===== src/rtl/eoc_readout_scheduler.sv =====
// End-of-column readout scheduler: round-robin grant over NUM_COL chains,
// one-cycle acknowledge, settle wait, and a show-ahead output FIFO.
`timescale 1ns/1ps

module eoc_readout_scheduler #(
    parameter int NUM_COL    = 4,
    parameter int COL_W      = 3,
    parameter int FIFO_DEPTH = 8,
    parameter int SETTLE_CYC = 2
) (
    input  logic                          clk_40MHz,
    input  logic                          rst_n,
    input  logic                          readout_en,
    input  logic [NUM_COL-1:0]            col_req,
    input  logic [26*NUM_COL-1:0]         col_data,
    output logic [NUM_COL-1:0]            shake_hands_col,
    output logic [COL_W+25:0]             out_data,
    output logic                          out_valid,
    input  logic                          out_ready,
    output logic [$clog2(FIFO_DEPTH):0]   fifo_count,
    output logic                          busy
);

    // state  | meaning
    // IDLE   | waiting for a grant condition
    // ACK    | one-cycle acknowledge to the granted column
    // SETTLE | down-count while the chain presents its next word

    localparam int AW = $clog2(FIFO_DEPTH);
    localparam int CW = AW + 1;
    localparam int DW = COL_W + 26;

    typedef enum logic [1:0] {
        IDLE   = 2'd0,
        ACK    = 2'd1,
        SETTLE = 2'd2
    } state_t;

    state_t           state, state_next;
    logic [COL_W-1:0] rr_ptr, rr_next;
    logic [COL_W-1:0] gnt_col, gnt_next;
    logic [3:0]       settle_cnt, settle_next;

    logic             scan_hit;
    logic [COL_W-1:0] scan_idx;
    logic [COL_W:0]   scan_pos;
    logic             scan_bit;

    logic             grant;
    logic             push;
    logic             pop;
    logic             full;
    logic             empty;
    logic [DW-1:0]    push_word;

    logic [DW-1:0]    mem [FIFO_DEPTH];
    logic [AW-1:0]    wr_ptr;
    logic [AW-1:0]    rd_ptr;
    logic [CW-1:0]    count;

    // First requesting column at or after rr_ptr, wrapping modulo NUM_COL.
    always_comb begin
        scan_hit = 1'b0;
        scan_idx = '0;
        scan_pos = '0;
        scan_bit = 1'b0;
        for (int i = 0; i < NUM_COL; i++) begin
            scan_pos = {1'b0, rr_ptr} + (COL_W+1)'(i);
            if (scan_pos >= (COL_W+1)'(NUM_COL)) begin
                scan_pos = scan_pos - (COL_W+1)'(NUM_COL);
            end
            scan_bit = |(col_req & (NUM_COL'(1) << scan_pos));
            if (!scan_hit && scan_bit) begin
                scan_hit = 1'b1;
                scan_idx = scan_pos[COL_W-1:0];
            end
        end
    end

    assign full      = (count == CW'(FIFO_DEPTH));
    assign empty     = (count == '0);
    assign grant     = (state == IDLE) && readout_en && scan_hit && !full;
    assign push      = grant;
    assign pop       = out_ready && !empty;
    assign push_word = {scan_idx, 26'(col_data >> (26 * scan_idx))};

    always_comb begin
        state_next      = state;
        rr_next         = rr_ptr;
        gnt_next        = gnt_col;
        settle_next     = settle_cnt;
        shake_hands_col = '0;
        case (state)
            IDLE: begin
                if (grant) begin
                    state_next = ACK;
                    gnt_next   = scan_idx;
                    rr_next    = (scan_idx == COL_W'(NUM_COL-1)) ? '0 : scan_idx + COL_W'(1);
                end
            end
            ACK: begin
                shake_hands_col = NUM_COL'(1) << gnt_col;
                state_next      = SETTLE;
                settle_next     = 4'(SETTLE_CYC - 1);
            end
            SETTLE: begin
                if (settle_cnt == 4'd0) begin
                    state_next = IDLE;
                end else begin
                    settle_next = settle_cnt - 4'd1;
                end
            end
            default: state_next = IDLE;
        endcase
    end

    always_ff @(posedge clk_40MHz) begin
        if (!rst_n) begin
            state      <= IDLE;
            rr_ptr     <= '0;
            gnt_col    <= '0;
            settle_cnt <= '0;
        end else begin
            state      <= state_next;
            rr_ptr     <= rr_next;
            gnt_col    <= gnt_next;
            settle_cnt <= settle_next;
        end
    end

    // Storage is not reset; out_data is masked while the FIFO is empty.
    always_ff @(posedge clk_40MHz) begin
        if (push) begin
            mem[wr_ptr] <= push_word;
        end
    end

    always_ff @(posedge clk_40MHz) begin
        if (!rst_n) begin
            wr_ptr <= '0;
            rd_ptr <= '0;
            count  <= '0;
        end else begin
            if (push) begin
                wr_ptr <= wr_ptr + AW'(1);
            end
            if (pop) begin
                rd_ptr <= rd_ptr + AW'(1);
            end
            case ({push, pop})
                2'b10:   count <= count + CW'(1);
                2'b01:   count <= count - CW'(1);
                default: count <= count;
            endcase
        end
    end

    assign out_data   = empty ? '0 : mem[rd_ptr];
    assign out_valid  = !empty;
    assign fifo_count = count;
    assign busy       = (state != IDLE) || !empty;

endmodule


===== config.mk =====
export PLATFORM = asap7
export DESIGN_NAME = eoc_readout_scheduler
export DESIGN_NICKNAME = d
export VERILOG_FILES = /design/src/rtl/eoc_readout_scheduler.sv
export SDC_FILE = /design/constraint.sdc
export NUM_CORES = 1
export LEC_CHECK = 0
export ABC_AREA = 0
export BUFFER_PORTS_ARGS = -buffer_cell BUFx2_ASAP7_75t_R
export CORE_UTILIZATION = 55
export CORNER = TC
export CTS_BUF_LIST = BUFx8_ASAP7_75t_R BUFx16f_ASAP7_75t_R
export DETAILED_ROUTE_END_ITERATION = 7
export GPL_TIMING_DRIVEN = 0
export PLACE_DENSITY = 0.84
export SLEW_MARGIN = 20
export SYNTH_ARGS = -nofsm -noshare
export SYNTH_HDL_FRONTEND = slang
export SYNTH_SLANG_ARGS = --single-unit

===== constraint.sdc =====
# times in ps, capacitances in fF
create_clock -name clk_40MHz -period 660 [get_ports clk_40MHz]
set_clock_uncertainty 15 [all_clocks]
set_input_delay 33 -clock clk_40MHz [delete_from_list [all_inputs] [get_ports clk_40MHz]]
set_output_delay 33 -clock clk_40MHz [all_outputs]
set_load 5 [all_outputs]

==> out/qor.txt, run 1 <==
Setup slack, reg-to-reg: 277 ps
DR DRC count: 0
Area contributors post-synth: DFFHQNx1 (30%), AO31x2 (20%), OA211x2 (8.3%), NOR2x2 (4.9%), AO211x2 (4.9%)
Crit Path Max Fanout: 10
Number of nets in the layout: 1892
Via count: 15900
H-Tree Depth: 1
GP Congestion: 0.584
Switching share of power: 0.354
Required time of the critical path: 612 ps
Final setup margin: 211 ps
Clock transition at path regs: 15 ps
Logic pwr share: 0.481
Final setup TNS: 0 ps
Number of buffers created by CTS: 30
# diodes: 0
Hold wc startpoint: col_data[82]
R2R Path Start: rr_ptr[1]
Clock Latency Late Sink: 86 ps
Design Power: 2.13 mW
Area of the multi-input gates: 138 um^2
Reg-to-reg endpoint: mem[1][19]
Clock sink total: 247
Stages on worst setup path: 7
Crit path top cell by count: BUFx2
Leak: 252 nW
Clk pwr share: 0.167
Switching pwr: 754 uW
Fin util: 0.623
CP delay by family, top: buffers and inverters
FILL cells: 1784
CP Capture Type: primary output
First-pass GRT wire length: 8310 um
Buf+Inv Stages, Crit Path: 5
WL final: 5620 um
Synth Warn #: 1
Post-Syn Instances: 1536
Slew Viols, Final: 0
Number of global-route vias before repair: 14600
CTS tree: done
Most frequent cells in the layout: BUFx2 (274), DFFHQNx1 (247), AO31x2 (200)
Setup violators final: 0
Critical path cell sequence: BUFx2 > BUFx2 > BUFx2 > BUFx2 > AO21x1 > OA211x2 > BUFx2
Clock Path Buffers: 3
Top-level I/O count: 151
Post-DP HPWL: 4070 um
Maximum number of pins on one net before global-route repair: 15
WP data arrival: 401 ps
Worst Hold Class: in -> reg
ANT nets after route: 0
Share of layout cells above drive strength 1: 0.609
Peak VDD IR: 2910 uV
Sequential area share after synthesis: 0.302
Worst-Margin Slew: 122 ps
Unique masters post-synth: 43
Cells on worst reg2reg path: 8
Avg Inst Size Synth: 0.155 um^2
Most common cell after layout, fill and taps aside: BUFx2
Max-cap violations: 0
Initial Util: 0.560
Seq pwr share: 0.353
DRT Pass-1 Iters: 4
Startpoint Class: flip-flop
CTS Root Cell: BUFx8
Crit Path Category: reg -> out
PD cells: 8000 nW/um^2
Sequential Area: 72.0 um^2
Synth area leader: DFFHQNx1
Post-Syn Area: 239 um^2
Die Height: 22.8 um
Layout area overhead: 11.4%
CP max stage cell: DFFHQNx1
Pre-CTS setup slack: 287 ps
Syn nets: 1649
Synthesis-stage register bit count: 247
Final Critical Period: 449 ps
Status: finished, final reports clean
Total Routing Usage GR: 0.126
Core area: 427 um^2
Hold EP: mem[6][4]
Port Buf Inserts: 149
Die Area: 521 um^2
Die width: 22.8 um
Via density: 8.15
# rows: 76
Achievable frequency: 2230 MHz
Synth top area share: 0.302
Int Power: 1.37 mW
RSZ-0062 raised after global routing: false
Crit path largest cell delay: 48 ps
Wire length per cell: 2.88 um
Grt total ovfl: 0
DR iter-0 viols: 318
Max-slew headroom: 0.620
Final period util: 0.681
Final Hold Violating Endpoints: 0
Worst hold path depth: 4
==> cell families (layout without fill, tap and decap cells) <==
family,count (synthesis),count (layout),synth area share
xor gates and xnor gates,7,7,0.00470
and+or+nand+nor,434,434,0.197
buffers and inverters,318,580,0.120
DFF,247,247,0.302
other,1,1,0.000183
adders and majority gates,1,1,0.000855
AOI/OAI and AO/OA,528,528,0.376
==> cells in the mapped netlist (all sizes together) <==
cell type and count:
AO211 50, OA31 8, INV 140, OR4 3, AO22 1, AND2 120, DFFHQN 247, OA21 15
AO221 1, AND4 2, FA 1, XNOR2 4, OA211 170, NOR2 136, NOR3 2, OR3 33
OAI21 5, AOI22 2, TIELO 1, AO21 65, OR2 5, AND3 24, AOI21 7, AO32 2
XOR2 3, BUF 178, AO31 200, AOI211 2, NAND2 99, NAND3 9, AND5 1
==> cell type report <==
cell class	instances	share of cell area
Clock buffer	37	0.0243
Sequential cell	247	0.271
Tap cell	152	0.0167
Buffer	178	0.0847
Tie cell	1	0.000164
Clock inverter	14	0.00345
Timing Repair Buffer	211	0.0578
Multi-Input combinational cell	970	0.519
Inverter	140	0.0232
==> sequential cells by signal, indices dropped and copies added, names as in the netlist, named ones only <==
register and count:
mem 224, fifo_count 4, settle_cnt 4, rd_ptr 3, wr_ptr 3, gnt_col 2, rr_ptr 2, state 2
==> worst reg2reg max path: cells and delay by family (launching register included) <==
kind	cells	stage delay [ps]
AOI/OAI and AO/OA	3	134
buffers and inverters	4	121
DFF	1	72
and+or+nand+nor	1	29
==> power by group through the flow <==
stage	sequential, mW	combinational (mW)	clock (mW)
floorplan	0.756	0.842	0
global placement	0.762	0.986	0
detailed placement	0.764	0.999	0
CTS	0.750	1.02	0.353
global route	0.755	1.05	0.368
finish	0.750	1.02	0.354
==> repair_timing <==
item	CTS	global route
setup buffers	0	0
hold buffers	59	3
hold endpoints to repair	197	4
resized for setup	0	0
==> worst max path at each step <==
stage | from | end | slack, ps
after floorplan | state[1] | fifo_count[2] | 305
after global placement | col_req[3] | fifo_count[2] | 290
after detailed placement | col_req[3] | fifo_count[2] | 287
after CTS | flip-flop | out_data[26] | 214
after global routing | flip-flop | out_data[7] | 198
final | flip-flop | out_data[7] | 211
==> stage by stage <==
stage	hold WS, ps	instances	instance area [um^2]
after detailed placement	40.2	1837	254
after global routing	0.277	1950	266
after floorplan	19.9	1536	239
after global placement	39.7	1837	254
after CTS	0.0246	1947	266
final	1.47	1950	266
==> routing by layer <==
layer / wire [um] / global-route usage / part of all wire
M2: 1980 / 0.285 / 0.35
M3: 2750 / 0.262 / 0.49
M4: 706 / 0.0368 / 0.13
M5: 181 / 0.0242 / 0.032
M6: 3 / 0 / 0.00053
M7: 5 / 0.00107 / 0.00089
Note: power is estimated with default switching activity, not from simulation.
==> run 2, diff against run 1 <==
--- a/config.mk
+++ b/config.mk
@@ -12,7 +12,7 @@
 export CTS_BUF_LIST = BUFx8_ASAP7_75t_R BUFx16f_ASAP7_75t_R
 export DETAILED_ROUTE_END_ITERATION = 7
 export GPL_TIMING_DRIVEN = 0
-export PLACE_DENSITY = 0.84
+export PLACE_DENSITY = 0.87
 export SLEW_MARGIN = 20
 export SYNTH_ARGS = -nofsm -noshare
 export SYNTH_HDL_FRONTEND = slang
==> constraint.sdc (replaced) <==
# times in ps, capacitances in fF
create_clock -name clk_40MHz -period 375 [get_ports clk_40MHz]
set_clock_uncertainty 15 [all_clocks]
set_input_delay 18.75 -clock clk_40MHz [delete_from_list [all_inputs] [get_ports clk_40MHz]]
set_output_delay 18.75 -clock clk_40MHz [all_outputs]
set_load 5 [all_outputs]
==> run 2 against run 1 <==
The run now ends with negative setup slack unresolved. Cell area rose by 3.6%. Non-clock buffer count rose by 45. Via count rose by 4.2%. Combinational power rose by 95%. Final cell count rose by 2.6%. Die area did not move. Critical path type unchanged. Highest routed layer is now M6.
==> out/qor.txt, run 2 (synthesis results as in run 1) <==
Busiest grt layer: M2
Design Power: 4.04 mW (+90%)
GP Congestion: 0.599 (+2.6%)
Peak VDD IR: 5660 uV (+95%)
ANT nets after route: 0 (unchanged)
Achievable frequency: 2530 MHz
Layout area overhead: 15.4%
Most common cell after layout, fill and taps aside: DFFHQNx1
PD cells: 14700 nW/um^2 (+83%)
Worst-Margin Slew: 98.9 ps (-22.7 ps)
M4 WL: 798 um (+13%)
Top-level I/O count: 151 (unchanged)
Initial Util: 0.560 (unchanged)
Die Height: 22.8 um (unchanged)
Final setup margin: -19.7 ps (-230 ps)
Worst Hold Class: in -> reg
Seq pwr share: 0.328 (-0.025)
# diodes: 0 (unchanged)
Required time of the critical path: 341 ps (-271 ps)
Slew Viols, Final: 0 (unchanged)
Final setup TNS: -459 ps (-459 ps)
Int Power: 2.65 mW (+93%)
Number of nets in the layout: 1937 (+2.4%)
Share of layout cells above drive strength 1: 0.623 (+0.0144)
Final Critical Period: 395 ps
Number of buffers created by CTS: 30 (unchanged)
GR Util M4: 0.0360 (-0.000809)
Max-cap violations: 0 (unchanged)
Via density: 8.28 (+1.6%)
Max reg flops: 224 (unchanged)
Switching share of power: 0.344 (-0.0105)
Final Hold Violating Endpoints: 0 (unchanged)
Leak: 271 nW (+7.8%)
DR iter-0 viols: 337 (+6.0%)
M3 usage: 0.281 (+0.0194)
Cells on worst reg2reg path: 11 (+3)
Die Area: 521 um^2 (unchanged)
Fin util: 0.646 (+0.0224)
Clock Latency Late Sink: 87 ps (about the same)
Setup violators final: 28 (+28)
Wire length per cell: 2.98 um (+3.3%)
Total Routing Usage GR: 0.133 (+0.00694)
# rows: 76 (unchanged)
Failing checks: negative setup slack
Crit Path Max Fanout: 10 (unchanged)
H-Tree Depth: 1 (unchanged)
Maximum number of pins on one net before global-route repair: 15 (unchanged)
Clock Path Buffers: 3 (unchanged)
Via count: 16600 (+4.2%)
DR DRC count: 0 (unchanged)
M2 WL: 2000 um (+1.4%)
WL final: 5960 um (+5.9%)
Switching pwr: 1.39 mW (+84%)
DRT Pass-1 Iters: 4 (unchanged)
First-pass GRT wire length: 8800 um (+5.9%)
Grt total ovfl: 0 (unchanged)
M2 GRT Util: 0.299 (+0.0139)
Clock transition at path regs: 16 ps (about the same)
Logic pwr share: 0.494 (+0.013)
Most flops, register: mem
Worst hold path depth: 5 (+1)
Clock sink total: 247 (unchanged)
Wire length on M3: 2970 um (+8.1%)
Port Buf Inserts: 149 (unchanged)
Die width: 22.8 um (unchanged)
Number of global-route vias before repair: 15400 (+5.2%)
CP Capture Type: primary output
WP data arrival: 361 ps (-41 ps)
Hold Slack: 1.07 ps (-0.405 ps)
Max-slew headroom: 0.691 (+0.0710)
Final period util: 1.05
Post-route design area: 276 um^2 (+3.6%)
Startpoint Class: flip-flop
CTS tree: done
Most frequent cells in the layout: DFFHQNx1 (246), BUFx2 (244), AO31x2 (200)
Clk pwr share: 0.178 (+0.011)
Crit Path Category: reg -> out
Status: finished with violations
Core area: 427 um^2 (unchanged)
CTS Root Cell: BUFx8
Post-DP HPWL: 4030 um (-0.88%)
Post-DP Area: 254 um^2 (unchanged)
FILL cells: 1580 (-11%)
RSZ-0062 raised after global routing: true
-- run 2: changes by cell type in the layout (fill, tap and decap cells not counted), moves of 2 or more --
cell     delta
BUFx12f     +5
BUFx2      -30
BUFx3      +15
BUFx4f      +9
BUFx6f     +46
BUFx8       +8
INVx1       -6
INVx3       +2
-- run 2: worst max-delay path: stages (launching register included) --
cell and delay [ps]:
DFFHQNx2 77, BUFx6f 31, BUFx4f 26, OA211x2 41, OR3x1 32, OA211x2 39
BUFx6f 22
-- run 2: metal layers --
layer / vias up / share of wire
M7: - / 0
M6: 0 / 0.00050
M5: 2 / 0.030
M4: 182 / 0.13
M3: 1410 / 0.50
M2: 9034 / 0.34
M1: 5929 / -
-- run 2: repair_timing --
item,CTS,global route
setup buffers,4,5
resized for setup,171,4
setup endpoints to repair,29,58
gates cloned,4,0
hold buffers,88,6
endpoints found under the hold margin,223,19
pin swaps,14,12
-- run 2: cell type report --
class | instances | area, um^2 | share of cell area
clock inverter | 10 | 0.496 | 0.00180
tap | 152 | 4.43 | 0.0161
buffer | 178 | 24.9 | 0.0905
sequential | 247 | 72.0 | 0.261
inverter | 140 | 6.21 | 0.0225
timing repair buffer | 256 | 21.2 | 0.0768
clock buffer | 46 | 8.19 | 0.0297
multi-input combinational | 970 | 138 | 0.501
tie | 1 | 0.0437 | 0.000159
-- run 2: final timing paths --
check,startpoint,end,slack [ps]
worst max register to register,state[1],fifo_count[2],18
worst min register to register,mem[6][26],mem[6][26],41
worst max-delay path,flip-flop,out_data[22],-20
worst min-delay path,col_data[36],mem[2][10],1
-- run 2: power by group through the flow --
stage,clock network (mW),registers (mW),logic [mW]
floorplan,0,1.33,1.48
global placement,0,1.34,1.73
detailed placement,0,1.35,1.76
CTS,0.714,1.32,1.96
global route,0.741,1.33,2.05
finish,0.720,1.32,1.99
-- run 2: stage by stage --
| stage | worst slack (ps) | instances |
|---|---|---|
| after global routing | -27.7 | 2000 |
| after detailed placement | 6.20 | 1837 |
| after global placement | 8.64 | 1837 |
| final | -19.7 | 2000 |
| after floorplan | 19.9 | 1536 |
| after CTS | -14.9 | 1989 |
==> run 3, diff against run 2 <==
--- a/config.mk
+++ b/config.mk
@@ -12,7 +12,8 @@
 export CTS_BUF_LIST = BUFx8_ASAP7_75t_R BUFx16f_ASAP7_75t_R
 export DETAILED_ROUTE_END_ITERATION = 7
 export GPL_TIMING_DRIVEN = 0
-export PLACE_DENSITY = 0.87
+export PLACE_DENSITY = 0.84
+export SKIP_LAST_GASP = 1
 export SLEW_MARGIN = 20
 export SYNTH_ARGS = -nofsm -noshare
 export SYNTH_HDL_FRONTEND = slang
==> constraint.sdc (replaced) <==
# times in ps, capacitances in fF
create_clock -name clk_40MHz -period 500 [get_ports clk_40MHz]
set_clock_uncertainty 15 [all_clocks]
set_input_delay 25 -clock clk_40MHz [delete_from_list [all_inputs] [get_ports clk_40MHz]]
set_output_delay 25 -clock clk_40MHz [all_outputs]
set_load 5 [all_outputs]
==> run 3 against run 2 <==
The run now ends clean. Critical path depth is 1 higher. Register-to-register slack improved by 98 ps. Die area is the same. Sequential share of layout area is 0.80 points higher. Flip-flop and latch count unchanged. Largest cell class unchanged. Clock power decreased by 35%. Worst hold slack improved by 4.8 ps. Wire length down 5.3%. Cell area is 3.0% lower. Via count shrank 3.1%. Sequential power shrank 25%. Non-clock buffer count shrank 27.
==> out/qor.txt, run 3 (synthesis results as in run 1) <==
Status: finished, final reports clean
Leak: 253 nW (-6.7%)
Buf+Inv Stages, Crit Path: 5 (+2)
Crit Path Max Fanout: 10 (unchanged)
Cts repair resizes: 0 (-100%)
Post-CTS Hold Fix Bufs: 80 (-9.1%)
Post-route design area: 267 um^2 (-3.0%)
Top-level I/O count: 151 (unchanged)
M2 WL: 2000 um (-0.20%)
Number of global-route vias before repair: 14700 (-4.4%)
Final period util: 0.888
Achievable frequency: 2250 MHz
Max reg flops: 224 (unchanged)
Final setup TNS: 0 ps (+459 ps)
First-pass GRT wire length: 8350 um (-5.1%)
Slew Viols, Final: 0 (unchanged)
DRT Pass-1 Iters: 6 (+2)
CTS tree: done
Grt total ovfl: 0 (unchanged)
Number of nets in the layout: 1910 (-1.4%)
Critical path cell sequence: BUFx2 > BUFx2 > BUFx2 > BUFx2 > AO21x1 > OA211x2 > BUFx2
M3 usage: 0.263 (-0.0177)
DR DRC count: 0 (unchanged)
ANT nets after route: 0 (unchanged)
DR iter-0 viols: 278 (-18%)
Worst Hold Class: in -> reg
Clock transition at path regs: 15 ps (about the same)
CP Capture Type: primary output
Setup slack, reg-to-reg: 116 ps (+98 ps)
Clock sink total: 247 (unchanged)
Hold EP: mem[0][5]
Via count: 16000 (-3.1%)
GP Congestion: 0.584 (-2.5%)
CP max stage cell: DFFHQNx1
Max-slew headroom: 0.616 (-0.0749)
Wire length on M3: 2760 um (-7.1%)
H-Tree Depth: 1 (unchanged)
WP data arrival: 404 ps (+43 ps)
Reg-to-reg endpoint: mem[1][19]
GR Util M4: 0.0367 (+0.000662)
CP delay by family, top: buffers and inverters
Most common cell after layout, fill and taps aside: BUFx2
Setup violators final: 0 (-100%)
Required time of the critical path: 460 ps (+119 ps)
Final Hold Violating Endpoints: 0 (unchanged)
WL final: 5650 um (-5.3%)
R2R Path Start: rr_ptr[1]
RSZ-0062 raised after global routing: false
Number of buffers created by CTS: 30 (unchanged)
Hold Slack: 5.84 ps (+4.78 ps)
Post-DP HPWL: 4070 um (+0.89%)
PD cells: 10500 nW/um^2 (-28%)
Final Critical Period: 444 ps
Layout area overhead: 11.9%
# diodes: 0 (unchanged)
M4 WL: 695 um (-13%)
Port Buf Inserts: 149 (unchanged)
Core area: 427 um^2 (unchanged)
Share of layout cells above drive strength 1: 0.613 (-0.0105)
Clock Latency Late Sink: 86 ps (about the same)
Hold wc startpoint: col_data[31]
Crit path largest cell delay: 48 ps (-29 ps)
# rows: 76 (unchanged)
Crit path top cell by count: BUFx2
Post-DP Area: 254 um^2 (unchanged)
Crit Path Category: reg -> out
Most frequent cells in the layout: BUFx2 (292), DFFHQNx1 (247), AO31x2 (200)
Via density: 8.15 (-1.6%)
Peak VDD IR: 3930 uV (-31%)
Busiest grt layer: M2
Maximum number of pins on one net before global-route repair: 15 (unchanged)
Cells on worst reg2reg path: 8 (-3)
Die Height: 22.8 um (unchanged)
Setup repair bufs after CTS: 0 (-4)
M2 GRT Util: 0.286 (-0.0130)
Layout Cells excl Fill: 1968 (-1.6%)
Die width: 22.8 um (unchanged)
Clock Path Buffers: 3 (unchanged)
Worst hold path depth: 5 (unchanged)
Die Area: 521 um^2 (unchanged)
Startpoint Class: flip-flop
Fin util: 0.627 (-0.0193)
Most flops, register: mem
Wire length per cell: 2.87 um (-3.7%)
CTS Root Cell: BUFx8
Worst-Margin Slew: 123 ps (+24.0 ps)
Placed cell count: 1837 (unchanged)
Total Routing Usage GR: 0.126 (-0.00642)
Initial Util: 0.560 (unchanged)
Max-cap violations: 0 (unchanged)
## run 3: changes by cell type in the layout (fill, tap and decap cells not counted), moves of 5 or more
cell	before	now
BUFx8	46	38
BUFx3	35	20
BUFx6f	104	58
INVx1	142	148
BUFx12f	28	23
BUFx2	244	292
BUFx4f	20	11
## run 3: worst max path at each step
stage              start            end  slack [ps]  cells past startpoint
2_1_floorplan   state[1]  fifo_count[2]         145                     11
6_report       flip-flop    out_data[7]          56                      7
3_5_place_dp    state[0]  fifo_count[2]         130                     10
4_1_cts        flip-flop   out_data[26]          62                      7
5_1_grt        flip-flop    out_data[7]          46                      7
3_3_place_gp   rr_ptr[1]     mem[1][23]         133                      7
## run 3: layer usage
layer / vias up / share of wire
M1: 5870 / -
M2: 8807 / 0.35
M3: 1186 / 0.49
M4: 169 / 0.12
M5: 4 / 0.032
M6: 2 / 0.00035
M7: - / 0.00089
## run 3: metrics by stage
stage | worst slack [ps] | power (mW)
final | 55.8 | 2.82
after global routing | 45.8 | 2.89
after CTS | 62.2 | 2.81
after detailed placement | 130 | 2.33
after global placement | 133 | 2.31
after floorplan | 145 | 2.11
## run 3: worst reg2reg max path, delay by kind of cell, from the launching register on
| family | cells | stage delay [ps] |
|---|---|---|
| AO/OA/AOI/OAI | 3 | 135 |
| buffers and inverters | 4 | 121 |
| flip-flops | 1 | 72 |
| AND/OR/NAND/NOR | 1 | 29 |
## run 3: layout make-up
type | instances | area, um^2
tie | 1 | 0.0437
fill | 1764 | 159
tap | 152 | 4.43
clock inverter | 14 | 0.919
buffer | 178 | 22.5
sequential | 247 | 72.0
clock buffer | 37 | 6.47
multi-input combinational | 970 | 138
inverter | 140 | 6.17
timing repair buffer | 229 | 16.7
## run 3: power breakdown
group | switching [mW] | total (mW) | internal [mW]
logic | 0.660 | 1.36 | 0.699
registers | 0.125 | 0.990 | 0.865
clock network | 0.213 | 0.468 | 0.255
total | 0.999 | 2.82 | 1.82
